### src/rtl/vis_axis_packer.sv
// rtl/vis_axis_packer.sv - serialises correlator visibilities into header-prefixed byte frames
// Each frame: MAGIC, count[15:8], count[7:0], then re/im bytes MSB first per visibility.
module vis_axis_packer #(
  parameter int         WIDTH      = 32,
  parameter logic [7:0] MAGIC      = 8'hA5,
  parameter int         COUNT_BITS = 16,
  parameter int         MAX_VIS    = 64
) (
  input  logic                  clk_i,
  input  logic                  rst_i,
  input  logic                  s_tvalid_i,
  output logic                  s_tready_o,
  input  logic                  s_tlast_i,
  input  logic [WIDTH-1:0]      s_re_i,
  input  logic [WIDTH-1:0]      s_im_i,
  output logic                  m_tvalid_o,
  input  logic                  m_tready_i,
  output logic                  m_tlast_o,
  output logic [7:0]            m_tdata_o,
  output logic [COUNT_BITS-1:0] frame_count_o,
  output logic                  err_o
);
  localparam int BYTES = 2 * WIDTH / 8;
  localparam int BI_W  = (BYTES > 1) ? $clog2(BYTES) : 1;
  localparam int VC_W  = $clog2(MAX_VIS + 1);
  localparam logic [BI_W-1:0] LAST_BYTE = BI_W'(BYTES - 1);
  localparam logic [VC_W-1:0] VIS_LIMIT = VC_W'(MAX_VIS);

  typedef enum logic [1:0] {S_IDLE, S_HEAD, S_BODY, S_WAIT} state_t;

  state_t                  r_state;
  state_t                  w_state_nxt;
  logic [2*WIDTH-1:0]      r_cap;
  logic                    r_cap_last;
  logic [VC_W-1:0]         r_vis_cnt;
  logic [1:0]              r_hdr_idx;
  logic [BI_W-1:0]         r_byte_idx;
  logic [COUNT_BITS-1:0]   r_frame_count;
  logic                    r_err;

  logic                    w_m_hs;
  logic                    w_last_byte;
  logic                    w_eof;
  logic                    w_accept;
  logic                    w_frame_done;
  logic [7:0]              w_bytes [BYTES];

  // Byte 0 is the re MSB; the im LSB is the last byte of a visibility.
  for (genvar k = 0; k < BYTES; k++) begin : g_bytes
    assign w_bytes[k] = r_cap[2*WIDTH-1-8*k -: 8];
  end

  assign m_tvalid_o    = (r_state == S_HEAD) || (r_state == S_BODY);
  assign w_m_hs        = m_tvalid_o && m_tready_i;
  assign w_last_byte   = (r_byte_idx == LAST_BYTE);
  assign w_eof         = r_cap_last || (r_vis_cnt == VIS_LIMIT);
  assign w_frame_done  = (r_state == S_BODY) && w_m_hs && w_last_byte && w_eof;
  assign w_accept      = s_tvalid_i && s_tready_o;
  assign frame_count_o = r_frame_count;
  assign err_o         = r_err;

  always_comb begin
    w_state_nxt = r_state;
    s_tready_o  = 1'b0;
    m_tlast_o   = 1'b0;
    m_tdata_o   = 8'h00;
    case (r_state)
      S_IDLE: begin
        s_tready_o = 1'b1;
        if (s_tvalid_i) w_state_nxt = S_HEAD;
      end
      S_HEAD: begin
        case (r_hdr_idx)
          2'd0:    m_tdata_o = MAGIC;
          2'd1:    m_tdata_o = r_frame_count[15:8];
          default: m_tdata_o = r_frame_count[7:0];
        endcase
        if (w_m_hs && r_hdr_idx == 2'd2) w_state_nxt = S_BODY;
      end
      S_BODY: begin
        m_tdata_o = w_bytes[r_byte_idx];
        m_tlast_o = w_last_byte && w_eof;
        // The capture register frees up only as its last byte leaves, so refill without a bubble.
        if (w_m_hs && w_last_byte) begin
          if (w_eof) begin
            w_state_nxt = S_IDLE;
          end else begin
            s_tready_o = 1'b1;
            if (!s_tvalid_i) w_state_nxt = S_WAIT;
          end
        end
      end
      S_WAIT: begin
        s_tready_o = 1'b1;
        if (s_tvalid_i) w_state_nxt = S_BODY;
      end
      default: w_state_nxt = S_IDLE;
    endcase
    if (rst_i) s_tready_o = 1'b0;
  end

  always_ff @(posedge clk_i) begin
    if (rst_i) begin
      r_state       <= S_IDLE;
      r_cap         <= '0;
      r_cap_last    <= 1'b0;
      r_vis_cnt     <= '0;
      r_hdr_idx     <= 2'd0;
      r_byte_idx    <= '0;
      r_frame_count <= '0;
      r_err         <= 1'b0;
    end else begin
      r_state <= w_state_nxt;
      if (w_accept) begin
        r_cap      <= {s_re_i, s_im_i};
        r_cap_last <= s_tlast_i;
        r_byte_idx <= '0;
        r_vis_cnt  <= (r_state == S_IDLE) ? VC_W'(1) : r_vis_cnt + 1'b1;
      end else if (r_state == S_BODY && w_m_hs && !w_last_byte) begin
        r_byte_idx <= r_byte_idx + 1'b1;
      end
      if (r_state == S_HEAD && w_m_hs) begin
        r_hdr_idx <= (r_hdr_idx == 2'd2) ? 2'd0 : r_hdr_idx + 2'd1;
      end
      // Ending at the visibility limit without the source's last flag is a forced cut.
      if (w_frame_done) begin
        r_frame_count <= r_frame_count + 1'b1;
        if (!r_cap_last) r_err <= 1'b1;
      end
    end
  end

endmodule
### config.mk
export PLATFORM = ihp-sg13g2
export DESIGN_NAME = vis_axis_packer
export DESIGN_NICKNAME = d
export VERILOG_FILES = /design/src/rtl/vis_axis_packer.sv
export SDC_FILE = /design/constraint.sdc
export NUM_CORES = 1
export LEC_CHECK = 0
export ABC_AREA = 1
export BUFFER_PORTS_ARGS = -buffer_cell sg13g2_buf_2
export CAP_MARGIN = 20
export CORE_MARGIN = 20
export CORE_UTILIZATION = 30
export DETAILED_ROUTE_END_ITERATION = 6
export HOLD_SLACK_MARGIN = 0.12
export PLACE_DENSITY = 0.54
export SLEW_MARGIN = 40
export SYNTH_ARGS = -nofsm -noshare
export SYNTH_HDL_FRONTEND = slang
export SYNTH_SLANG_ARGS = --single-unit
### constraint.sdc
create_clock -name clk_i -period 1.9 [get_ports clk_i]
set_input_delay 0.285 -clock clk_i [delete_from_list [all_inputs] [get_ports clk_i]]
set_output_delay 0.285 -clock clk_i [all_outputs]
set_load 0.02 [all_outputs]
# --- After elaboration in Yosys (flattened, before gate mapping) ---
# Cells that the tools add are included.
totals:
  register_bits: 96
  in_bits: 69
classes:
  add_sub_neg: 4
  magnitude_cmp: 1
  n_eq_ne: 12
  muxes: 19
  bitwise: 2
  n_reduce_logical: 19
ops:
  columns: ["op", "n"]
  rows:
  - ["$pmux W8 S2", 2]
  - ["$bmux W8 S3", 1]
  - ["$add A16 B1 Y16 const B", 1]
  - ["$mux W8", 2]
  - ["$mux W2", 7]
  - ["$logic_and A1 B1 Y1", 10]
  - ["$pmux W2 S4", 1]
  - ["$add A7 B1 Y7 const B", 1]
  - ["$eq A7 B7 Y1 const B", 1]
  - ["$mux W7", 1]
  - ["$eq A2 B2 Y1 const B", 3]
  - ["$ne A2 B2 Y1 const B", 3]
  - ["$reduce_and A5 Y1", 1]
  - ["$eq A2 B1 Y1 const B", 2]
  - ["$ge A4 B4 Y1 const B", 1]
  - ["$logic_not A2 Y1", 2]
  - ["$mux W1", 4]
  - ["$not A3 Y4", 1]
  - ["$reduce_or A2 Y1", 2]
  - ["$add A3 B1 Y3 const B", 1]
  - ["$eq A3 B3 Y1 const B", 1]
  - ["$ne A3 B3 Y1 const B", 1]
  - ["$add A2 B1 Y2 const B", 1]
  - ["$logic_or A1 B1 Y1", 2]
  - ["other kinds (5)", 5]

# --- Depth between registers and ports, before layout ---
# Gate-level depths: netlist (run 1).
logic_depth:
  ltp_word: 9
  ltp_mapped: 13

# --- Least setup slack after synthesis (run 1) ---
# No wires, ideal clock.
synth_path:
  path_kind: "input port to flip-flop"
  startpoint: "in m_tready_i"
  endpoint: "reg r_frame_count[15] (netlist: frame_count_o[15])"
  setup_time_ns: 0.118
  arrival_time_ns: 1.232
  slack_ns: 0.550
  cell_stages: 8
  n_path_buf: 0
  path_cell_list: "inv_1 -> nor3_2 -> inv_2 -> nor3_2 -> nand4_1 -> nor4_2 -> nand3_1 -> nor2b_2"
synth_via:
  elab_chain_cells: 4
synth_rtl:
  columns: ["element", "line", "rtl"]
  rows:
  - ["start, declared", "17", "input logic m_tready_i,"]
  - ["$logic_and A1 B1 Y1", "54", "assign w_m_hs = m_tvalid_o && m_tready_i;"]
  - ["$logic_and A1 B1 Y1 (3 in a row)", "57", "assign w_frame_done = (r_state == S_BODY) && w_m_hs && w_last_byte && w_eof;"]
  - ["end signal, assigned", "127", "r_frame_count <= r_frame_count + 1'b1;"]
  - ["end, declared", "38", "logic [COUNT_BITS-1:0] r_frame_count;"]
# Every way passes these cells.
# A chain may end at the register's enable or synchronous reset.

# --- Worst setup path after layout (run 1) ---
layout_path:
  startpoint: "reg r_state[0]"
  endpoint: "out m_tdata_o[6]"
layout_via:
  elab_chain_cells: 2
layout_rtl:
  columns: ["element", "line", "rtl"]
  rows:
  - ["start, declared", "31", "state_t r_state;"]
  - ["start signal, assigned", "113", "r_state <= w_state_nxt;"]
  - ["$eq A2 B2 Y1 or $eq A2 B1 Y1 (tied branches)", "67", "case (r_state)"]
  - ["$pmux W8 S2 (*)", "67", null]
  - ["end, declared", "19", "output logic [7:0] m_tdata_o,"]
# Every way passes the cells marked *; elsewhere a longest branch is shown, timed or not.

==> results of run 1 <==
[worst max-delay path, stage by stage, from the launching register on]
cell and delay [ns]:
dfrbpq_1 0.20, inv_1 0.06, nand2_1 0.14, inv_1 0.16, buf_2 0.16, nand3_1 0.18, o21ai_1 0.09, buf_2 0.13
[registers in the layout, summed over array words and instances, names as in the netlist]
register       flops
frame_count_o     16
err_o              1
r_hdr_idx          2
r_cap             64
r_state            2
r_byte_idx         3
r_cap_last         1
r_vis_cnt          7
[cell usage in the layout (no fill, tap or decap), drive strengths merged]
cell,count
dlygate4sd3,18
o21ai,95
nand4,3
a221oi,4
nand2b,4
nor3,29
tiehi,96
nor2b,7
and2,4
xor2,1
nand2,95
nor4,1
nor2,40
inv,102
nand3b,1
a21oi,35
nand3,30
a21o,1
dfrbpq,96
buf,161
xnor2,1
a22oi,10
[Yosys cell counts (2+ instances only)]
master,instances,share of area (%)
nand2_2,2,0.25
nand2b_1,4,0.42
buf_2,4,0.42
and2_1,4,0.42
nor2_2,2,0.25
dfrbpq_1,96,54
nand2_1,93,7.8
a221oi_1,4,0.67
a22oi_1,10,1.2
nand4_1,3,0.38
buf_1,24,2.0
inv_1,98,6.1
nor2b_1,6,0.63
nor3_2,5,0.94
inv_2,4,0.33
nor2_1,38,3.2
a21oi_1,35,3.7
o21ai_1,95,9.9
nand3_1,30,3.1
nor3_1,24,2.5
buf_8,2,0.54
[layer usage]
metal | vias to the layer above | share of wire (%)
Metal1 | 2370 | -
Metal2 | 1742 | 54
Metal3 | 34 | 44
Metal5 | - | 0
Metal4 | 0 | 1.3
[report_power, final]
| group | switching, mW | internal, mW | total (mW) |
|---|---|---|---|
| sequential | 0.105 | 3.18 | 3.29 |
| clock | 0.590 | 1.26 | 1.85 |
| combinational | 0.556 | 0.321 | 0.878 |
[worst min path at each step]
stage	from	to	slack, ns	depth (start not counted)
2_1_floorplan	r_cap[10]	r_cap[10]	0.28	2
3_3_place_gp	r_cap[34]	r_cap[34]	0.29	2
3_5_place_dp	r_cap[44]	r_cap[44]	0.29	2
4_1_cts	s_re_i[20]	r_cap[52]	0.13	3
5_1_grt	s_re_i[25]	r_cap[57]	0.12	3
6_report	s_im_i[2]	r_cap[2]	0.15	3
[cell type report]
class,count,area (um2)
Tie cell,96,697
Sequential cell,96,4710
Multi-Input combinational cell,361,3160
Fill cell,1846,16800
Clock buffer,17,749
Timing Repair Buffer,162,1550
Inverter,102,564
[through the flow]
step,hold WS [ns],cells
2_1_floorplan,0.277,685
5_1_grt,0.123,834
3_5_place_dp,0.292,798
6_report,0.152,834
3_3_place_gp,0.289,798
4_1_cts,0.126,815
[cell families (layout without fill, tap and decap cells)]
group                  Yosys count  count (layout)  share of synthesized area (%)
XOR/XNOR                         2               2                          0.334
AO/OA/AOI/OAI                  145             145                           15.6
flip-flops                      96              96                           54.1
AND/OR/NAND/NOR                214             214                           20.4
other                            1              96                         0.0835
buffers and inverters          132             281                           9.44
[what timing repair did]
| action | 4_1_cts | 5_1_grt |
|---|---|---|
| setup endpoints to repair | 0 | 8 |
| setup buffers | 0 | 1 |
| hold buffers | 0 | 18 |
| resized for setup | 0 | 8 |
| hold endpoints to repair | 0 | 18 |
==> metrics.csv, run 1 <==
metric,value,unit
outcome,"finished, violations left",
violated checks,fanout limit,
core area,0.0283,mm2
Metal4 usage,0,%
CTS Buf Count,17,
Worst Setup Start Kind,flip-flop,
Area Growth Syn to Fin,31.5,%
Synth Instances,590,
RSZ-0062 raised after global routing,false,
Setup Crit Path Kind,flip-flop to output pin,
Layout Skew,0.0145,ns
worst setup path end,m_tdata_o[6],
mapped cell area,0.00869,mm2
initial antenna violation count,0,
Die Area,0.0442,mm2
htree depth,4,
initial core utilization,30.8,%
final setup vio count,0,
Register-to-Register Path Depth,10,
WL Metal4,253,um
YS warnings,1,
CP Data Required Time,1.62,ns
"Distinct cells, synth",28,
largest net degree at the start of global routing,17,
Die W,210,um
layout cell share with drive strength beyond 1,17.5,%
worst r2r src,r_byte_idx[2],
Post-Route WL,19300,um
Syn Area/Cell,14.7,um2
prevailing post-synth register cell,dfrbpq_1,
CTS sink cnt,96,
worst reg2reg path endpoint,r_cap[63],
ant diodes,0,
first-pass GRT wire length,29100,um
Worst EP arrival,1.42,ns
Worst-Margin Slew,0.307,ns
fin area,0.0114,mm2
crit end category,output pin,
"Hold Vio Cnt, Final",0,
Post-DP HPWL,15800,um
well tap count,0,
Final min period,1.71,ns
vias in the first global route,4410,
gr busiest metal,Metal2,
R2R Setup Slk,0.29,ns
Place WS,0.214,ns
Clock transition at path regs,0.03,ns
Iter 0 DRT Violations,139,
final setup margin,0.194,ns
Lkg Pwr,1100,nW
total gr overflow,0,
gr usage total,5.93,%
post-DR wirelength/cell,23.1,um
DR pass1 iterations,4,
CP max FO,8,
Port Buffers,96,
Post-Route Setup TNS,0,ns
clock latency on the worst-skew pair,0.31,ns
GPL Wtd Cong,0.501,
via count,4146,
maximum root-to-sink buffer count,2,
CTS root buffer,buf_8,
global routing usage on Metal2,14.8,%
fmax,0.586,GHz
maximum vdd ir drop,8.92,mV
wl on Metal2,10500,um
worst min path class,primary input to flip-flop,
vias per cell,4.97,
final worst path period share,89.8,%
WL Metal3,8580,um
Synth Register Bits,96,
"antenna viol nets, final",0,
Critical Path Start,r_state[0],
max_slew headroom,87.8,%
final core occ,40.4,%
pwr/cell area,527,mW/mm2
CTS tree,built,
IO Count,97,
die height,210,um
fin. max-slew vios,0,
Core Rows,44,
total power,6.02,mW
Metal3 usage,9.53,%
Remaining DRCs,0,
max-fanout violation count,1,
max-cap violations,0,
Post-DP Area,0.0104,mm2
nets,905,
register area share after synthesis,54.1,%
No activity file was read; power rests on OpenSTA's default activity.
==> run 2, diff against run 1 <==
- CORE_ASPECT_RATIO: not set -> 1.4
==> run 2 against run 1 <==
  * The flow still finishes with violations (fanout limit)
  * Clock-buffer cell count did not move
  * Sequential power barely moved
  * Largest cell class unchanged
  * Sequential cell count did not move
  * Setup slack got worse by 0.044 ns
  * Final area fell by 1.6%
  * Largest power group unchanged
  * Worst hold slack got worse by 0.0014 ns
  * Routed wire length rose by 2.5%
  * Clock skew fell by 0.0037 ns
  * First-iteration DRC count did not move
  * Core utilization fell by 0.56 points
  * Highest routed layer is now Metal5
==> metrics.csv, run 2 (synthesis results as in run 1) <==
metric,value,unit,change
clock latency on the worst-skew pair,0.30,ns,about the same
final setup vio count,0,,unchanged
RSZ-0062 raised after global routing,false,,
IO Count,97,,unchanged
placed cells,799,,+0.13%
Worst EP arrival,1.46,ns,+0.04 ns
layout cell share with drive strength beyond 1,18.4,%,+0.85 points
Die W,184,um,-13%
max-fanout violation count,1,,unchanged
gr usage total,6.22,%,+0.30 points
fin. max-slew vios,0,,unchanged
# Post-CTS Setup Buffers,0,,unchanged
WL Metal4,189,um,-25%
nets,888,,-1.9%
CP Data Required Time,1.62,ns,about the same
violated checks,fanout limit,,
worst min path class,primary input to flip-flop,,
Clock transition at path regs,0.03,ns,about the same
total gr overflow,0,,unchanged
Setup Crit Path Kind,flip-flop to output pin,,
Final min period,1.75,ns,+0.0442 ns
die height,241,um,+15%
CTS root buffer,buf_8,,
CTS Buf Count,17,,unchanged
"Most flops, register",r_cap,,
"antenna viol nets, final",0,,unchanged
htree depth,4,,unchanged
Core Rows,52,,+18%
post-DR wirelength/cell,24.2,um,+4.6%
Worst-Margin Slew,0.309,ns,+0.00258 ns
CTS tree,built,,
CP max FO,8,,unchanged
initial core utilization,30.8,%,+0.055 points
max reg flops,64,,unchanged
via count,4167,,+0.51%
Layout Cells excl Fill,817,,-2.0%
GPL Wtd Cong,0.540,,+7.6%
Critical Path Most Common Cell,nand3_1,,
Lkg Pwr,1100,nW,+0.75%
fmax,0.571,GHz,-2.5%
maximum vdd ir drop,8.90,mV,-0.22%
crit end category,output pin,,
DR top layer,Metal5,,
well tap count,0,,unchanged
DR pass1 iterations,4,,unchanged
"Hold Vio Cnt, Final",0,,unchanged
initial antenna violation count,0,,unchanged
max_slew headroom,87.7,%,-0.10 points
CP cell instances,nand2_2 > inv_1 > buf_1 > a22oi_1 > nand3_1 > nand3_1 > o21ai_1 > buf_2,,
outcome,"finished, violations left",,
Post-Route Setup TNS,0,ns,unchanged
"commonest non-fill, non-tap cell in the layout",buf_2,,
Layout Skew,0.0108,ns,-0.00369 ns
maximum root-to-sink buffer count,2,,unchanged
vias per cell,5.10,,+2.6%
vias in the first global route,4456,,+1.0%
crit path max-delay cell type,dfrbpq_1,,
ant diodes,0,,unchanged
"slowest stage delay, CP",0.23,ns,+0.03 ns
Worst Setup Start Kind,flip-flop,,
final worst path period share,92.1,%,+2.3 points
Area Growth Syn to Fin,29.5,%,
core area,0.0282,mm2,-0.18%
wl on Metal2,11200,um,+6.9%
pwr/cell area,537,mW/mm2,+1.9%
Iter 0 DRT Violations,139,,unchanged
Die Area,0.0444,mm2,+0.44%
largest net degree at the start of global routing,17,,unchanged
CTS sink cnt,96,,unchanged
max-cap violations,0,,unchanged
most frequent cells in the layout,"108 x buf_2, 98 x inv_1, 96 x dfrbpq_1, 96 x tiehi, 95 x o21ai_1",,
WHS,0.151,ns,-0.00144 ns
Post-Route WL,19800,um,+2.5%
WL Metal3,8390,um,-2.2%
Port Buffers,96,,unchanged
first-pass GRT wire length,30200,um,+3.6%
Post-DP HPWL,16600,um,+5.0%
Remaining DRCs,0,,unchanged
==> run 2: cell count changes in the layout (fill, tap and decap cells not counted) <==
| cell | delta |
|---|---|
| buf_1 | -7 |
| buf_4 | +1 |
| buf_8 | +6 |
| dfrbpq_1 | +2 |
| dfrbpq_2 | -2 |
| dlygate4sd3_1 | -17 |
| inv_1 | +1 |
| inv_2 | -1 |
==> run 2: timing repair <==
action,CTS,global route
endpoints found under the hold margin,0,1
hold buffers,0,1
resized for setup,0,7
setup endpoints to repair,0,6
==> run 2: final timing paths <==
kind                  from            to  slack, ns  cells after the start
max          r_byte_idx[1]  m_tdata_o[4]       0.15                      8
min             s_re_i[17]     r_cap[49]       0.15                      3
max reg2reg  r_byte_idx[2]     r_cap[56]       0.35                     10
min reg2reg       r_cap[0]      r_cap[0]       0.30                      2
==> run 2: power by group <==
part	internal, mW	total [mW]	switching (mW)
combinational	0.334	0.902	0.568
clock	1.26	1.85	0.585
sequential	3.18	3.29	0.106
total	4.78	6.04	1.26
==> run 2: routing by layer <==
layer / global-route usage, % / vias to the layer above
Metal4: 0 / 3
Metal1: - / 2340
Metal2: 16.4 / 1777
Metal3: 9.33 / 47
Metal5: 0 / -
==> run 2: worst max-delay path: cells and delay by family, from the launching register on <==
family,cells,cell delay (ns)
buffers and inverters,3,0.41
DFF,1,0.23
AOI/OAI and AO/OA,2,0.23
and+or+nand+nor,3,0.30
==> run 2: layout make-up <==
| class | count | area [um2] |
|---|---|---|
| tie | 96 | 697 |
| fill | 1828 | 17000 |
| multi-input combinational | 361 | 3160 |
| sequential | 96 | 4700 |
| inverter | 102 | 562 |
| timing repair buffer | 145 | 1380 |
| clock buffer | 17 | 749 |
==> run 2: through the flow <==
stage	power (mW)	util [%]	area, um2	setup slack, ns
after global placement	4.21	37.1	10500	0.305
after global routing	6.31	39.9	11300	0.00863
final	6.04	39.9	11300	0.150
after CTS	6.09	39.8	11200	0.0849
after floorplan	3.83	-	9380	0.550
after detailed placement	4.22	37.1	10500	0.264
==> run 3, diff against run 2 <==
- PLACE_DENSITY: 0.54 -> 0.55
- clock period: 1.9 -> 1.6 ns (I/O delays scaled with it)
==> run 3 against run 2 <==
  * Die area stayed put
  * Clock skew is 0.0034 ns lower
  * Final area is 9.8% higher
  * Sequential share of layout area is 3.7 points lower
  * The run still ends with fanout limit unresolved
  * Critical path depth is 1 higher
  * Core utilization is 3.9 points higher
  * Cell count is 8.4% higher
  * First-iteration DRC count is 4.3% higher
  * Global-route usage is 0.18 points higher
==> metrics.csv, run 3 (synthesis results as in run 1) <==
metric,value,unit,change
gr usage total,6.40,%,+0.18 points
Layout Skew,0.00733,ns,-0.00345 ns
post-DR wirelength/cell,23.5,um,-2.8%
total gr overflow,0,,unchanged
largest net degree at the start of global routing,17,,unchanged
max-cap violations,0,,unchanged
Final min period,1.53,ns,
Area Growth Syn to Fin,42.2,%,
"Most flops, register",r_cap,,
Seq. cell area,0.00471,mm2,about the same
worst min path class,primary input to flip-flop,,
Comb power frac,16.1,%,+1.2 points
power share of the clock group,30.2,%,-0.4 points
Net Switching,1.53,mW,+22%
final core occ,43.8,%,+3.9 points
CP max FO,8,,unchanged
Worst-Margin Slew,0.310,ns,+0.000580 ns
fmax,0.656,GHz,
Setup Crit Path Kind,flip-flop to output pin,,
htree depth,4,,unchanged
final setup margin,0.0748,ns,-0.0753 ns
vias in the first global route,4667,,+4.7%
CTS Buf Count,17,,unchanged
DR pass1 iterations,4,,unchanged
initial core utilization,30.8,%,unchanged
CTS sink cnt,96,,unchanged
Worst Hold Launch,s_im_i[3],,
Lkg Pwr,1060,nW,-4.5%
R2R Setup Slk,0.16,ns,-0.19 ns
GPL Wtd Cong,0.537,,-0.50%
CTS root buffer,buf_8,,
Post-DP HPWL,16600,um,+0.29%
final setup vio count,0,,unchanged
"Hold Vio Cnt, Final",0,,unchanged
Post-Route Setup TNS,0,ns,unchanged
crit end category,output pin,,
most frequent cells in the layout,"104 x buf_2, 96 x inv_1, 96 x tiehi",,
nets,957,,+7.8%
"antenna viol nets, final",0,,unchanged
CTS tree,built,,
Worst Setup Start Kind,flip-flop,,
switch share,21.0,%,+0.15 points
Multi-input gate area,0.00321,mm2,+1.3%
Worst EP arrival,1.29,ns,-0.17 ns
Register-to-Register Path Depth,11,,+1
Die W,184,um,unchanged
Fillers,1777,,-2.8%
maximum root-to-sink buffer count,2,,unchanged
ant diodes,0,,unchanged
Clock transition at path regs,0.03,ns,about the same
first-pass GRT wire length,31300,um,+3.8%
P_int,5.76,mW,+21%
final worst path period share,95.3,%,
Remaining DRCs,0,,unchanged
worst reg2reg path endpoint,r_cap[61],,
outcome,"finished, violations left",,
"Endpoint, Worst Hold",r_cap[3],,
Iter 0 DRT Violations,145,,+4.3%
via count,4505,,+8.1%
layout cell share with drive strength beyond 1,18.7,%,+0.38 points
WHS Path Cells,3,,unchanged
fin area,0.0124,mm2,+9.8%
pwr/cell area,590,mW/mm2,+10%
IO Count,97,,unchanged
Post-DP Area,0.0105,mm2,-0.16%
worst r2r src,r_byte_idx[1],,
Port Buffers,96,,unchanged
Core Rows,52,,unchanged
Place WS,0.0223,ns,-0.242 ns
core area,0.0282,mm2,unchanged
vias per cell,5.08,,-0.31%
maximum vdd ir drop,16.7,mV,+88%
Critical Path Start,r_byte_idx[0],,
well tap count,0,,unchanged
initial antenna violation count,0,,unchanged
clock latency on the worst-skew pair,0.30,ns,about the same
Die Area,0.0444,mm2,unchanged
fin. max-slew vios,0,,unchanged
max_slew headroom,87.6,%,about the same
max-fanout violation count,1,,unchanged
max reg flops,64,,unchanged
RSZ-0062 raised after global routing,true,,
CP Data Required Time,1.36,ns,-0.26 ns
"commonest non-fill, non-tap cell in the layout",buf_2,,
sequential share of power,53.7,%,-0.8 points
die height,241,um,unchanged
Post-Route WL,20800,um,+5.4%
violated checks,fanout limit,,
[run 3: cell count changes in the layout (fill, tap and decap cells not counted), moves of 4 or more]
cell           change
dlygate4sd3_1     +56
buf_1             +11
buf_4              +5
a21oi_1            -4
a21oi_2            +4
buf_2              -4
[run 3: how the worst max path moves through the flow]
stage	end	slack, ns	cells after the start
final	m_tdata_o[5]	0.07	9
after global routing	m_tdata_o[6]	-0.02	9
after CTS	m_tdata_o[4]	-0.01	8
after detailed placement	r_cap[61]	0.02	10
after global placement	frame_count_o[15]	0.05	10
after floorplan	frame_count_o[15]	0.28	9
[run 3: timing repair]
action | in CTS | in global routing
pin swaps | 2 | 12
resized for setup | 12 | 27
setup buffers | 0 | 7
endpoints found under the setup margin | 8 | 72
hold buffers | 54 | 3
endpoints found under the hold margin | 54 | 3
[run 3: power groups by stage]
stage	registers (mW)	logic [mW]	clock network, mW
finish	3.91	1.18	2.20
global route	3.94	1.33	2.34
CTS	3.91	1.15	2.25
detailed placement	3.94	1.05	0
global placement	3.94	1.05	0
floorplan	3.89	0.660	0
[run 3: metrics by stage]
step	hold WS [ns]	total power, mW	std cells
3_5_place_dp	0.291	4.99	805
2_1_floorplan	0.277	4.55	685
6_report	0.132	7.29	886
4_1_cts	0.121	7.31	876
3_3_place_gp	0.289	4.99	805
5_1_grt	0.121	7.61	886
[run 3: per-layer routing]
layer	vias to the layer above	track usage (%)	wire length, um
Metal2	1978	17.1	11800
Metal5	-	0	0
Metal1	2484	-	-
Metal3	43	9.37	8580
Metal4	0	0	412
[run 3: layout make-up]
cell class	count	share of cell area [%]
repair buffers	214	19.7
tie cells	96	5.64
inverters	102	4.58
clock buffers	17	6.06
multi-input cells	361	25.9
flip-flops and latches	96	38.1
[run 3: worst max-delay path: stages (launching register included)]
cell and delay [ns]:
dfrbpq_2 0.20, buf_8 0.09, nor2b_2 0.06, buf_8 0.09, buf_8 0.07, a22oi_1 0.10
nand3_1 0.06, nand3_1 0.14, nand2b_1 0.07, buf_2 0.11
